--- src/rtl/shift_pipe_unit.sv ---
// Elastic 32-bit barrel shifter: stages 16/8/4/2/1, each optionally registered by PIPE_MASK (latency = popcount).
// Define SHIFT_SRL_EN to build the logical-right-shift op (ctrl_op_i=2'b10); otherwise ctrl_op_i[1] is ignored.
module shift_pipe_unit #(
   parameter logic [4:0] PIPE_MASK = 5'b11111
) (
   input  logic        clock_i,
   input  logic        reset_i,
   input  logic        in_valid_i,
   output logic        in_ready_o,
   input  logic [31:0] data_a_i,
   input  logic [4:0]  shamt_i,
   input  logic [1:0]  ctrl_op_i,
   output logic        out_valid_o,
   input  logic        out_ready_i,
   output logic [31:0] result_o,
   output logic        busy_o
);

   logic [1:0] op_in;
   logic [4:0] occ;
   logic       unused_tail;

   // The op is normalised at the input so the stages only ever see 00=SLL, 01=SRA, 10=SRL.
`ifdef SHIFT_SRL_EN
   assign op_in       = (ctrl_op_i == 2'b11) ? 2'b00 : ctrl_op_i;
   assign unused_tail = ^{g_stage[4].out_sha, g_stage[4].out_opc};
`else
   assign op_in       = {1'b0, ctrl_op_i[0]};
   assign unused_tail = ^{ctrl_op_i[1], g_stage[4].out_sha, g_stage[4].out_opc};
`endif

   for (genvar s = 0; s < 5; s++) begin : g_stage
      localparam int K   = 4 - s;
      localparam int AMT = 1 << K;

      logic        in_vld, in_rdy, out_vld, out_rdy;
      logic [31:0] in_dat, out_dat, dat_d;
      logic [4:0]  in_sha, out_sha, sha_d;
      logic [1:0]  in_opc, out_opc;

      if (s == 0) begin : g_head
         assign in_vld = in_valid_i;
         assign in_dat = data_a_i;
         assign in_sha = shamt_i;
         assign in_opc = op_in;
      end else begin : g_link
         assign in_vld = g_stage[s-1].out_vld;
         assign in_dat = g_stage[s-1].out_dat;
         assign in_sha = g_stage[s-1].out_sha;
         assign in_opc = g_stage[s-1].out_opc;
      end

      if (s == 4) begin : g_tail
         assign out_rdy = out_ready_i;
      end else begin : g_next
         assign out_rdy = g_stage[s+1].in_rdy;
      end

      // Remaining shamt travels MSB-first: bit 4 always selects this stage.
      assign sha_d = {in_sha[3:0], 1'b0};

      always_comb begin
         dat_d = in_dat;
         if (in_sha[4]) begin
            if (in_opc == 2'b01) begin
               dat_d = 32'($signed(in_dat) >>> AMT);
`ifdef SHIFT_SRL_EN
            end else if (in_opc == 2'b10) begin
               dat_d = in_dat >> AMT;
`endif
            end else begin
               dat_d = in_dat << AMT;
            end
         end
      end

      if (PIPE_MASK[K]) begin : g_reg
         logic        vld_q;
         logic [31:0] dat_q;
         logic [4:0]  sha_q;
         logic [1:0]  opc_q;

         always_ff @(posedge clock_i) begin
            if (reset_i) begin
               vld_q <= 1'b0;
               dat_q <= 32'h0;
               sha_q <= 5'h0;
               opc_q <= 2'b00;
            end else if (in_rdy) begin
               vld_q <= in_vld;
               dat_q <= dat_d;
               sha_q <= sha_d;
               opc_q <= in_opc;
            end
         end

         assign in_rdy  = !vld_q || out_rdy;
         assign out_vld = vld_q;
         assign out_dat = dat_q;
         assign out_sha = sha_q;
         assign out_opc = opc_q;
         assign occ[s]  = vld_q;
      end else begin : g_wire
         assign in_rdy  = out_rdy;
         assign out_vld = in_vld;
         assign out_dat = dat_d;
         assign out_sha = sha_d;
         assign out_opc = in_opc;
         assign occ[s]  = 1'b0;
      end
   end

   assign in_ready_o  = g_stage[0].in_rdy;
   assign out_valid_o = g_stage[4].out_vld;
   assign result_o    = g_stage[4].out_dat;
   assign busy_o      = |occ;

endmodule

--- config.mk ---
export PLATFORM = asap7
export DESIGN_NAME = shift_pipe_unit
export DESIGN_NICKNAME = d
export VERILOG_FILES = /design/src/rtl/shift_pipe_unit.sv
export SDC_FILE = /design/constraint.sdc
export NUM_CORES = 1
export LEC_CHECK = 0
export BUFFER_PORTS_ARGS = -buffer_cell BUFx3_ASAP7_75t_R
export CELL_PAD_IN_SITES_DETAIL_PLACEMENT = 0
export CELL_PAD_IN_SITES_GLOBAL_PLACEMENT = 1
export CORE_UTILIZATION = 45
export CORNER = TC
export CTS_CLUSTER_DIAMETER = 20
export DETAILED_ROUTE_END_ITERATION = 6
export PLACE_DENSITY_LB_ADDON = 0.08
export SLEW_MARGIN = 40
export SYNTH_ARGS = -nofsm -noshare
export SYNTH_HDL_FRONTEND = slang
export SYNTH_SLANG_ARGS = --single-unit
--- constraint.sdc ---
# times in ps, capacitances in fF
create_clock -name clock_i -period 260 [get_ports clock_i]
set_clock_uncertainty 15 [all_clocks]
set_input_delay 26 -clock clock_i [delete_from_list [all_inputs] [get_ports clock_i]]
set_output_delay 26 -clock clock_i [all_outputs]
set_load 2 [all_outputs]
==> results by stage, run 1 <==
Timing:
- The final critical-path required period is 309 ps.
- Dividing the final minimum period by the clock period gives 119%.
- The final-report setup violation count is 98.
- The final critical-path setup slack is -49.0 ps.
- The transition time at the pin with the least slew margin is 147 ps.
- The number of endpoints with negative hold slack in the final report is 0.
- Setup repair after global routing could not meet its margin everywhere.
- The normalized max-slew margin is 54.1%.
- The count of final max-slew check failures came to 0.
- The smallest hold slack is 4.33 ps.
- Derived from the worst setup path, the maximum achievable clock frequency is 3240 MHz.

Yosys:
- The synthesized-area fraction occupied by xor and xnor cells is 0%.
- By area, the combinational part of the netlist is dominated by compound AO/OA/AOI/OAI gates.
- The netlist area before placement is 135 µm².
- For this run, the number of Yosys warnings is 1.
- The per-instance average area after synthesis is 0.142 µm².
- Among all flip-flop cells after synthesis, the most frequent one is DFFHQNx1_ASAP7_75t_R.
- The area share of the largest cell type after synthesis is 38.6%.
- The sequential area share after synthesis is 38.6%.
- Summing the areas of all fa, ha and maj instances in the mapped netlist gives 0% of the synthesized area.
- After synthesis the netlist holds a flip-flop and latch count of 179.
- Counting every instance in the synthesized netlist gives 955.
- Sorting the synthesized cells by how often they occur yields DFFHQNx1_ASAP7_75t_R, OA211x2_ASAP7_75t_R, BUFx2_ASAP7_75t_R.
- The area share of and/or/nand/nor cells after synthesis is 9.40%.
- Sorting the synthesized cells by area gives the leading types as DFFHQNx1_ASAP7_75t_R, OA211x2_ASAP7_75t_R, AOI211x1_ASAP7_75t_R.
- The biggest area contributor in the post-synthesis netlist is DFFHQNx1_ASAP7_75t_R.
- The share of the synthesized area in compound gates (AO/OA/AOI/OAI) is 43.5%.
- Of all flip-flops after synthesis, the portion carrying an async set or reset was 0%.
- The cell with the most instances after synthesis is DFFHQNx1_ASAP7_75t_R.
- The number of different library cells used by synthesis comes to 29.
- The number of nets handed over by synthesis was 998.

Status:
- The checks that failed: setup timing.
- The run finished, with violations left.

Power:
- Power comes to 0.00183 W.
- The part of the total power dissipated in combinational logic is 13.0%.
- The share of total power dissipated in the clock network is 38.7%.
- The power density over cell area is 10900 mW/mm².
- Summed over all cells, the static leakage comes to 176 nW.
- The internal power of the cells totals 0.00134 W.
- The switching share of total power is 26.8%.
- The largest vdd supply drop is 0.00389 V.
- Of the total power, registers draw 48.3%.
- In this run the power spent charging and discharging nets is 0.000491 W.

Floorplanning:
- The number of top-level pins is 78.
- The number of rows in the core area is 63.
- The overall die width is 19.3 µm.
- The die span in y is 19.3 µm.
- The floorplan step defined a die boundary enclosing 374 µm².
- The starting density of the core is 46.1%.
- The area inside the core boundary is 294 µm².

Setup path:
- The capturing element type of the critical path is a primary output.
- STA puts the critical path data arrival time at 268 ps.
- The critical path is of the reg2out type.
- The category of the worst setup path launch point is a flop.
- The endpoint required time on the critical path is 219 ps.
- The worst-path maximum fanout is 4.

Min path:
- The tightest min-delay check is of the in2reg type.

Placed design:
- OpenSTA, run right after detailed placement, puts the worst setup slack at -9.99 ps.
- The estimated wirelength of the detail-placed design is 2.09 mm.
- Buffers placed on the I/O ports in this run total 76.
- The congestion estimate from routability-driven global placement came to 0.546.

Global routing:
- The remaining global-route overflow is 0.
- The global-route total usage across every layer is 9.53%.
- The global-route wire length before repair is 4.63 mm.
- The largest net degree at the start of global routing is 52.
- The via count of the first global-routing pass came to 9269.

CTS:
- The library cell used as clock root buffer is BUFx4_ASAP7_75t_R.
- At the later pin of the worst-skew pair, clock insertion delay measures 87 ps.
- The TritonCTS clock tree is done.
- Clock tree synthesis inserted a total of 17 buffers.
- Clock tree synthesis found a total of 179 sinks.
- The clock transition at the register clock pins on the worst setup and hold paths after CTS is 19 ps.
- The CTS H-tree depth is 4.
- The buffer depth of the longest clock path is 2.

Route:
- Summing over every cut layer, the via total after detailed routing is 10076.
- After detailed routing, the number of vias per cell comes to 7.76.
- The detailed router finished its first iteration with 368 violations.
- The routed wire length is 3.05 mm.
- The DRC violations left is 0.
- In the detailed route, the total length drawn on M3 is 1.70 mm.
- The iteration count of the initial detailed-routing pass is 5.
- For this block, wires on M2 add up to 1.12 mm.
- Dividing the detail-routed wire length by the instance count gives 2.35 µm.
- In the detailed route, the total length drawn on M4 is 175 µm.
- The number of nets with antenna violations after detailed routing is 0.

Final layout:
- The number of fillers in the final layout is 1494.
- The end-of-flow core utilization is 57.2%.
- The repair_antennas step left the layout with diodes totalling 0.
- The layout net count is 1203.
- Cells with a size suffix above 1 make up 52.7% of the layout.
- The layout-stage area growth over the synthesis result is 24.2%.

Job:
- The tool flagged a number of max-cap violations equal to 0.
==> final timing paths <==
check | from | end | slack (ps) | cells past startpoint
hold / removal | shamt_i[1] | g_stage[0].g_reg.sha_q[2] | 4 | 5
setup / recovery | g_stage[3].g_reg.vld_q | in_ready_o | -49 | 5
setup reg to reg | g_stage[3].g_reg.vld_q | g_stage[0].g_reg.dat_q[31] | -30 | 8
hold reg to reg | result_o[23] | result_o[23] | 43 | 1
==> routing by layer <==
metal  GRT usage, %  vias up  share of wire [%]
M3             22.0      474                 56
M6                0        0                  0
M2             19.5     5504                 37
M7                0        -                  0
M5             2.21        0                1.8
M4             2.01       52                5.7
M1                -     4046                  -
==> cells in the final DEF, fill, tap and decap left out, types with 2 or more instances in the layout <==
master                      n
INVx1_ASAP7_75t_R          79
NAND2x1_ASAP7_75t_R        48
OA222x2_ASAP7_75t_R        47
AOI221x1_ASAP7_75t_R        9
AOI21x1_ASAP7_75t_R        35
AND3x1_ASAP7_75t_R          5
BUFx4f_ASAP7_75t_R          3
OA211x2_ASAP7_75t_R       130
OR2x6_ASAP7_75t_R           2
NOR2x2_ASAP7_75t_R          4
INVx2_ASAP7_75t_R           2
NAND2x2_ASAP7_75t_R         7
CKINVDCx6p67_ASAP7_75t_R    2
DFFHQNx1_ASAP7_75t_R      177
BUFx12f_ASAP7_75t_R        21
INVx8_ASAP7_75t_R           4
BUFx10_ASAP7_75t_R         16
OR3x1_ASAP7_75t_R          42
AND2x2_ASAP7_75t_R         25
BUFx6f_ASAP7_75t_R         35
OA22x2_ASAP7_75t_R         22
INVx5_ASAP7_75t_R           4
OA21x2_ASAP7_75t_R         46
AO21x1_ASAP7_75t_R         57
BUFx2_ASAP7_75t_R          99
AOI211x1_ASAP7_75t_R       67
AO221x1_ASAP7_75t_R        30
OAI21x1_ASAP7_75t_R         4
DFFHQNx2_ASAP7_75t_R        2
OR2x2_ASAP7_75t_R           4
BUFx3_ASAP7_75t_R         132
==> repair_timing <==
action | in CTS | in global routing
endpoints found under the hold margin | 97 | 4
pin swaps | 11 | 25
hold buffers | 94 | 4
setup buffers | 10 | 26
setup endpoints to repair | 78 | 126
resized for setup | 54 | 59
cloned | 10 | 10
==> cell type report <==
cell class                      count  area, µm²  area share [%]
Tap cell                          126       3.67            2.19
Clock inverter                     13       2.38            1.41
Multi-Input combinational cell    591       72.6            43.2
Sequential cell                   179       52.2            31.1
Timing Repair Buffer              289       29.6            17.6
Inverter                           82       3.72            2.21
Clock buffer                       19       3.92            2.33
==> worst max-delay path: stages (launching register included) <==
cell and delay (ps):
DFFHQNx1_ASAP7_75t_R 54, OR5x2_ASAP7_75t_R 65, NOR2x2_ASAP7_75t_R 16, BUFx6f_ASAP7_75t_R 20
INVx8_ASAP7_75t_R 7, BUFx6f_ASAP7_75t_R 16
==> power by group through the flow <==
stage | logic [W] | registers [W] | clock network (W)
after global placement | 0.000203 | 0.000914 | 0
after floorplan | 0.000167 | 0.000907 | 0
after CTS | 0.000232 | 0.000885 | 0.000712
final | 0.000239 | 0.000885 | 0.000708
after global routing | 0.000250 | 0.000886 | 0.000737
after detailed placement | 0.000205 | 0.000915 | 0
==> cells by family after synthesis <==
family,count (synthesis)
flip-flops,179
buffers and inverters,185
AND/OR/NAND/NOR,143
AO/OA/AOI/OAI,448
==> state kept, by name (all words and copies together) (netlist names) <==
name / cells
out_valid_o: 1
g_stage.g_reg.vld_q: 4
result_o: 32
g_stage.g_reg.opc_q: 4
g_stage.g_reg.sha_q: 10
g_stage.g_reg.dat_q: 128
==> metrics by stage <==
step | instances | setup TNS, ps | cell area [µm²]
6_report | 1299 | -1809 | 168
5_1_grt | 1299 | -2468 | 168
3_3_place_gp | 1116 | -213 | 145
4_1_cts | 1261 | -1420 | 162
3_5_place_dp | 1116 | -329 | 145
2_1_floorplan | 955 | -230 | 136
No activity file was read; power rests on OpenSTA's default activity.
==> run 2, diff against run 1 <==
- PLACE_DENSITY_LB_ADDON: 0.08 -> 0.1
==> run 2 against run 1 <==
Effect of this change: the flow still finishes with violations (setup timing); register-to-register slack better by 2 ps; sequential power about the same; worst hold slack improved by 0.53 ps; wire length is 0.43% higher; critical path type unchanged; combinational power is 2% lower; utilization fell by 0.81 points; critical path depth is the same; non-clock buffer count is 11 lower; die area unchanged; via count up 1.3%; critical endpoint unchanged; count of clock-buffer cells in the layout increased by 3; setup slack better by 2.6 ps.
==> results by stage, run 2 (synthesis gave the netlist of run 1 again) <==
Status:
- The flow ran to the end, but the final reports show violations.
- The checks that failed: setup timing.

Setup path:
- STA classifies the critical path startpoint as a flop.
- By startpoint and endpoint, the worst setup path is classified as reg2out.
- The master of the slowest instance on the critical path is OR5x2_ASAP7_75t_R.
- The arrival time reported for the critical path endpoint is 265 ps (-3 ps).
- The cell repeated most along the worst path is BUFx6f_ASAP7_75t_R.
- The cell depth of the worst flop-to-flop path is 7 (-1).
- The endpoint required time on the critical path is 219 ps (about the same).
- The capturing element type of the critical path is a primary output.
- The delay of the slowest cell on the worst path was 65 ps (about the same).
- The critical path goes through OR5x2 -> NOR2x2 -> BUFx6f -> INVx8 -> BUFx6f.
- The worst-path maximum fanout came to 2 (-2).

Power:
- The switching share of total power came to 24.7% (-2.1 points).
- The part of the total power dissipated in combinational logic was 12.6% (-0.4 points).
- The power density over cell area is 11300 mW/mm² (+3.4%).
- The largest vdd supply drop was 0.00432 V (+11%).
- The part of the power in registers is 47.4% (-0.9 points).
- The leakage component of the power is 171 nW (-2.6%).
- The total power consumption of the routed design is 0.00187 W (+1.9%).
- The switching component of the power came to 0.000462 W (-5.9%).
- The clock network power share was 40.0% (+1.3 points).
- The design internal power came to 0.00141 W (+4.8%).

Global routing:
- The remaining global-route overflow is 0 (unchanged).
- The global-route total usage across every layer is 9.43% (-0.097 points).
- The via count of the first global-routing pass was 9281 (+0.13%).
- The global-route wire length before repair is 4.59 mm (-0.82%).
- The largest net degree at the start of global routing was 72 (+38%).

Route:
- The iteration count of the initial detailed-routing pass is 4 (-1).
- The routed wire length is 3.07 mm (+0.43%).
- The via count came to 10210 (+1.3%).
- The ratio of routed vias to standard cells is 7.92 (+2.1%).
- The DRC violations left is 0 (unchanged).
- The number of nets with antenna violations after detailed routing is 0 (unchanged).
- The average wire per cell in the routed design is 2.38 µm (+1.2%).
- The number of DRC markers in iteration 0 is 390 (+6.0%).

Timing:
- The final-report setup violation count is 99 (+1.0%).
- The final critical-path setup slack is -46.4 ps (+2.56 ps).
- The number of endpoints with negative hold slack in the final report is 0 (unchanged).
- The smallest hold slack is 4.86 ps (+0.533 ps).
- The transition time at the pin with the least slew margin is 146 ps (-0.960 ps).
- The final critical-path required period is 306 ps (-2.56 ps).
- Setup repair after global routing could not meet its margin everywhere.
- The count of final max-slew check failures came to 0 (unchanged).
- The normalized max-slew margin came to 54.4% (+0.30 points).
- The fmax came to 3260 MHz (+0.84%).
- The post-route clock period utilization was 118% (-0.98 points).

CTS:
- The clock latency of the later-clocked register in the worst-skew pair is 88 ps (about the same).
- The total CTS buffers is 17 (unchanged).
- The total clock sinks came to 179 (unchanged).
- The clock transition at the register clock pins on the worst setup and hold paths after CTS is 19 ps (about the same).
- The buffer depth of the longest clock path is 2 (unchanged).
- The CTS H-tree depth is 4 (unchanged).
- The TritonCTS clock tree is done.
- The library cell used as clock root buffer is BUFx4_ASAP7_75t_R.

Placed design:
- The final weighted congestion in routability-driven placement is 0.553 (+1.3%).
- The placed instance area is 144 µm² (-0.28%).
- The count of buffers from port buffering is 76 (unchanged).
- The cell count after placement came to 1114 (-0.18%).
- The worst setup slack before clock tree synthesis came to -7.18 ps (+2.81 ps).
- The estimated wirelength of the detail-placed design is 2.09 mm (-0.27%).

Final layout:
- The share of cells above drive strength 1 is 51.8% (-0.92 points).
- The layout-stage area growth over the synthesis result is 22.4%.
- The number of fillers in the final layout is 1468 (-1.7%).
- The library cells used most frequently in the layout, excluding fill and tap cells, are DFFHQNx1_ASAP7_75t_R, OA211x2_ASAP7_75t_R, BUFx3_ASAP7_75t_R.
- The final standard cell area without fillers is 166 µm² (-1.4%).
- The most common cell after layout, fill and taps aside is DFFHQNx1_ASAP7_75t_R.
- The flip-flop count of the largest register after layout came to 128 (unchanged).
- The layout net count is 1194 (-0.75%).
- The count of antenna diodes in the layout is 0 (unchanged).
- The number of standard cells in the layout, taps in and fillers out is 1289 (-0.77%).
- The register with the highest flop count is g_stage.g_reg.dat_q.

Floorplanning:
- The starting density of the core was 46.1% (unchanged).
- The area of the die is 374 µm² (unchanged).
- The number of rows in the core area came to 63 (unchanged).
- The overall die width is 19.3 µm (unchanged).
- The area inside the core boundary is 294 µm² (unchanged).
- The die span in y was 19.3 µm (unchanged).
- The number of top-level pins is 78 (unchanged).

Min path:
- The cell depth of the worst min-delay path is 5 (unchanged).
- The path class of the tightest hold or removal check is in2reg.

Job:
- The number of max-capacitance violations reported was 0 (unchanged).
## run 2: critical path, delay by kind of cell, from the launching register on
family | cells | cell delay (ps)
simple gates | 2 | 82
flops | 1 | 54
buf+inv | 3 | 42
## run 2: final cells by class
cell class	count	area, µm²	share of cell area, %
repair buffers	278	27.6	16.6
multi-input cells	593	72.5	43.7
clock buffers	22	4.91	2.96
well taps	126	3.67	2.22
clock inverters	9	1.15	0.695
inverters	82	3.72	2.24
flip-flops and latches	179	52.2	31.5
## run 2: worst paths after layout
check                               end                    from  slack (ps)
max                          in_ready_o  g_stage[3].g_reg.vld_q         -46
min           g_stage[0].g_reg.sha_q[2]              shamt_i[1]           5
max reg2reg  g_stage[1].g_reg.dat_q[20]  g_stage[3].g_reg.vld_q         -28
min reg2reg                 result_o[8]             result_o[8]          43
## run 2: power groups by stage
stage / Sequential [W] / Clock, W / Combinational (W)
floorplan: 0.000907 / 0 / 0.000167
global placement: 0.000914 / 0 / 0.000203
detailed placement: 0.000914 / 0 / 0.000204
CTS: 0.000886 / 0.000751 / 0.000232
global route: 0.000886 / 0.000778 / 0.000245
finish: 0.000885 / 0.000748 / 0.000235
## run 2: through the flow
stage               setup TNS (ps)  util (%)
floorplan                     -230         -
global placement             -38.2      49.1
detailed placement           -53.8      49.1
CTS                           -746      54.2
global route                 -1864      56.4
finish                       -1355      56.4
## run 2: what timing repair did
action | CTS | global route
setup buffers | 9 | 23
endpoints found under the hold margin | 97 | 1
endpoints found under the setup margin | 47 | 128
hold buffers | 94 | 1
resized for setup | 37 | 62
gates cloned | 2 | 17
pin swaps | 14 | 32
## run 2: per-layer routing
metal | GRT usage, % | wire length [µm] | vias to the layer above
M1 | - | - | 4029
M2 | 19.5 | 1110 | 5603
M3 | 21.2 | 1670 | 507
M4 | 2.32 | 201 | 71
M5 | 2.48 | 80 | 0
M6 | 0 | 0 | 0
M7 | 0 | 0 | -
==> run 3, diff against run 2 <==
- CORE_UTILIZATION: 45 -> 33
- clock period: 260 -> 350 ps (I/O delays scaled with it)
==> run 3 against run 2 <==
Effect of this change: the flow now finishes without violations; total power down 28%; cell count shrank 5.4%; sequential share of layout area grew 2.6 points; combinational power shrank 29%; wire length up 2.4%; global-route usage fell by 1.8 points; non-clock buffer count down 90; flip-flop and latch count unchanged; die area is 32% higher; setup slack better by 62 ps; utilization down 18 points; critical path depth shrank 1; critical path type unchanged.
==> results by stage, run 3 (synthesis gave the netlist of run 1 again) <==
Route:
- The via count was 9503 (-6.9%).
- The number of DRC markers in iteration 0 is 221 (-43%).
- The top routing layer in use is M5.
- The ratio of routed vias to standard cells is 7.79 (-1.7%).
- The number of nets with antenna violations after detailed routing is 0 (unchanged).
- The routed wire length on M3 is 1.59 mm (-4.8%).
- The DRC violations left is 0 (unchanged).
- The routed wire length is 3.14 mm (+2.4%).
- The iteration count of the initial detailed-routing pass is 5 (+1).
- The average wire per cell in the routed design is 2.57 µm (+8.2%).
- The M4 layer wire length in the routed design is 107 µm (-47%).
- The wire length the detailed router placed on M2 came to 1.38 mm (+24%).

CTS:
- The buffer depth of the longest clock path is 2 (unchanged).
- The total clock sinks is 179 (unchanged).
- The tree is rooted in a BUFx4_ASAP7_75t_R.
- The TritonCTS clock tree is done.
- The clock latency of the later-clocked register in the worst-skew pair is 88 ps (about the same).
- The clock transition at the register clock pins on the worst setup and hold paths after CTS was 18 ps (about the same).
- The total CTS buffers is 17 (unchanged).
- The CTS H-tree depth came to 4 (unchanged).

Final layout:
- The flip-flop count of the largest register after layout came to 128 (unchanged).
- The count of antenna diodes in the layout is 0 (unchanged).
- The layout net count was 1103 (-7.6%).
- From synthesis to final layout, the design area changed by 13.2%.
- The share of cells above drive strength 1 was 46.7% (-5.0 points).
- The number of fillers in the final layout is 2024 (+38%).
- In the layout the commonest cells are DFFHQNx1_ASAP7_75t_R, OA211x2_ASAP7_75t_R, BUFx3_ASAP7_75t_R.
- The register with the highest flop count is g_stage.g_reg.dat_q.
- The library cell used most frequently in the layout, excluding fill and tap cells, is DFFHQNx1_ASAP7_75t_R.

Timing:
- The final-report setup violation count is 0 (-100%).
- The normalized max-slew margin came to 42.8% (-12 points).
- The number of endpoints with negative hold slack in the final report came to 0 (unchanged).
- The final critical-path required period is 335 ps.
- The fmax is 2990 MHz.
- The total negative slack for setup checks was 0 ps (+1355 ps).
- Setup repair after global routing left no endpoint under its margin.
- The count of final max-slew check failures is 0 (unchanged).
- The transition time at the pin with the least slew margin is 183 ps (+37.1 ps).
- The post-route clock period utilization is 95.6%.

Min path:
- The tightest min-delay check is of the in2reg type.

Placed design:
- The estimated wirelength of the detail-placed design is 2.23 mm (+7.1%).
- The final weighted congestion in routability-driven placement is 0.526 (-5.0%).
- The count of buffers from port buffering is 76 (unchanged).

Floorplanning:
- The number of top-level pins is 78 (unchanged).
- The area inside the core boundary was 404 µm² (+37%).
- The number of rows in the core area came to 74 (+17%).
- The area of the die is 495 µm² (+32%).
- The starting density of the core is 33.6% (-13 points).
- The overall die width is 22.3 µm (+15%).
- The die span in y is 22.3 µm (+15%).

Global routing:
- The via count of the first global-routing pass is 8794 (-5.2%).
- The largest net degree at the start of global routing is 109 (+51%).
- The global-route wire length before repair is 4.89 mm (+6.5%).
- The global-route total usage across every layer was 7.59% (-1.8 points).
- The remaining global-route overflow is 0 (unchanged).

Power:
- The power density over cell area is 8760 mW/mm² (-22%).
- The leakage component of the power is 141 nW (-18%).
- The largest vdd supply drop is 0.00266 V (-38%).
- The total power consumption of the routed design is 0.00134 W (-28%).

Setup path:
- The arrival time reported for the critical path endpoint is 285 ps (+19 ps).
- STA classifies the critical path startpoint as a flop.
- The worst-path maximum fanout is 16 (+14).
- The endpoint required time on the critical path is 300 ps (+81 ps).
- The critical path class is reg2out.
- STA classifies the critical path endpoint as a primary output.

Status:
- The run finished with clean final reports.

Job:
- The number of max-capacitance violations reported came to 0 (unchanged).
run 3: cell count changes in the layout (fill, tap and decap cells not counted), sizes merged:
cell,delta
BUF,-90
CKINVDC,-1
INV,+1
OR2,-1
run 3: area by class of cell:
type,count,area (µm²),area share (%)
multi-input cells,592,71.7,46.8
clock buffers,22,4.53,2.96
well taps,148,4.32,2.82
flip-flops and latches,179,52.2,34.1
repair buffers,188,16.1,10.5
clock inverters,9,0.787,0.514
inverters,82,3.63,2.37
run 3: stage by stage:
| step | cells | instance area (µm²) | hold slack (ps) | worst slack (ps) | utilization [%] |
|---|---|---|---|---|---|
| final | 1220 | 153 | 4.42 | 15.4 | 38.0 |
| after global routing | 1220 | 153 | 0.145 | 1.56 | 38.0 |
| after global placement | 1110 | 142 | 43.0 | 33.4 | 35.2 |
| after CTS | 1214 | 153 | 0.904 | 2.44 | 37.8 |
| after detailed placement | 1110 | 142 | 42.8 | 33.3 | 35.2 |
| after floorplan | 955 | 135 | 30.9 | 77.0 | - |
run 3: worst max-delay path: stages (launching register included):
cell                  delay (ps)
DFFHQNx1_ASAP7_75t_R          62
OR5x2_ASAP7_75t_R             66
NOR2x2_ASAP7_75t_R            19
INVx3_ASAP7_75t_R             21
BUFx3_ASAP7_75t_R             27
run 3: power by group:
group	internal, W	leakage, nW	switching (W)
registers	0.000635	39.8	0.0000240
clock network	0.000282	7.73	0.000236
logic	0.0000926	93.0	0.0000731
run 3: per-layer routing:
metal  global-route usage, %  up-vias
M7                         0        -
M6                         0        0
M5                      1.81        0
M4                      1.63       47
M3                      15.7      260
M2                      17.5     5350
M1                         -     3846
run 3: path summary, 6_finish.rpt:
path	from	end	slack, ps	depth (start not counted)
worst min register to register	result_o[25]	result_o[25]	42	1
worst max register to register	out_valid_o	g_stage[0].g_reg.dat_q[4]	40	6
worst min-delay path	in_valid_i	g_stage[0].g_reg.vld_q	4	5
worst max-delay path	out_valid_o	in_ready_o	15	4
run 3: timing repair:
item / in CTS / in global routing
setup buffers: 2 / 2
setup endpoints to repair: 1 / 1
pin swaps: 0 / 1
hold buffers: 70 / 2
resized for setup: 1 / 0
gates cloned: 1 / 0
endpoints found under the hold margin: 41 / 17
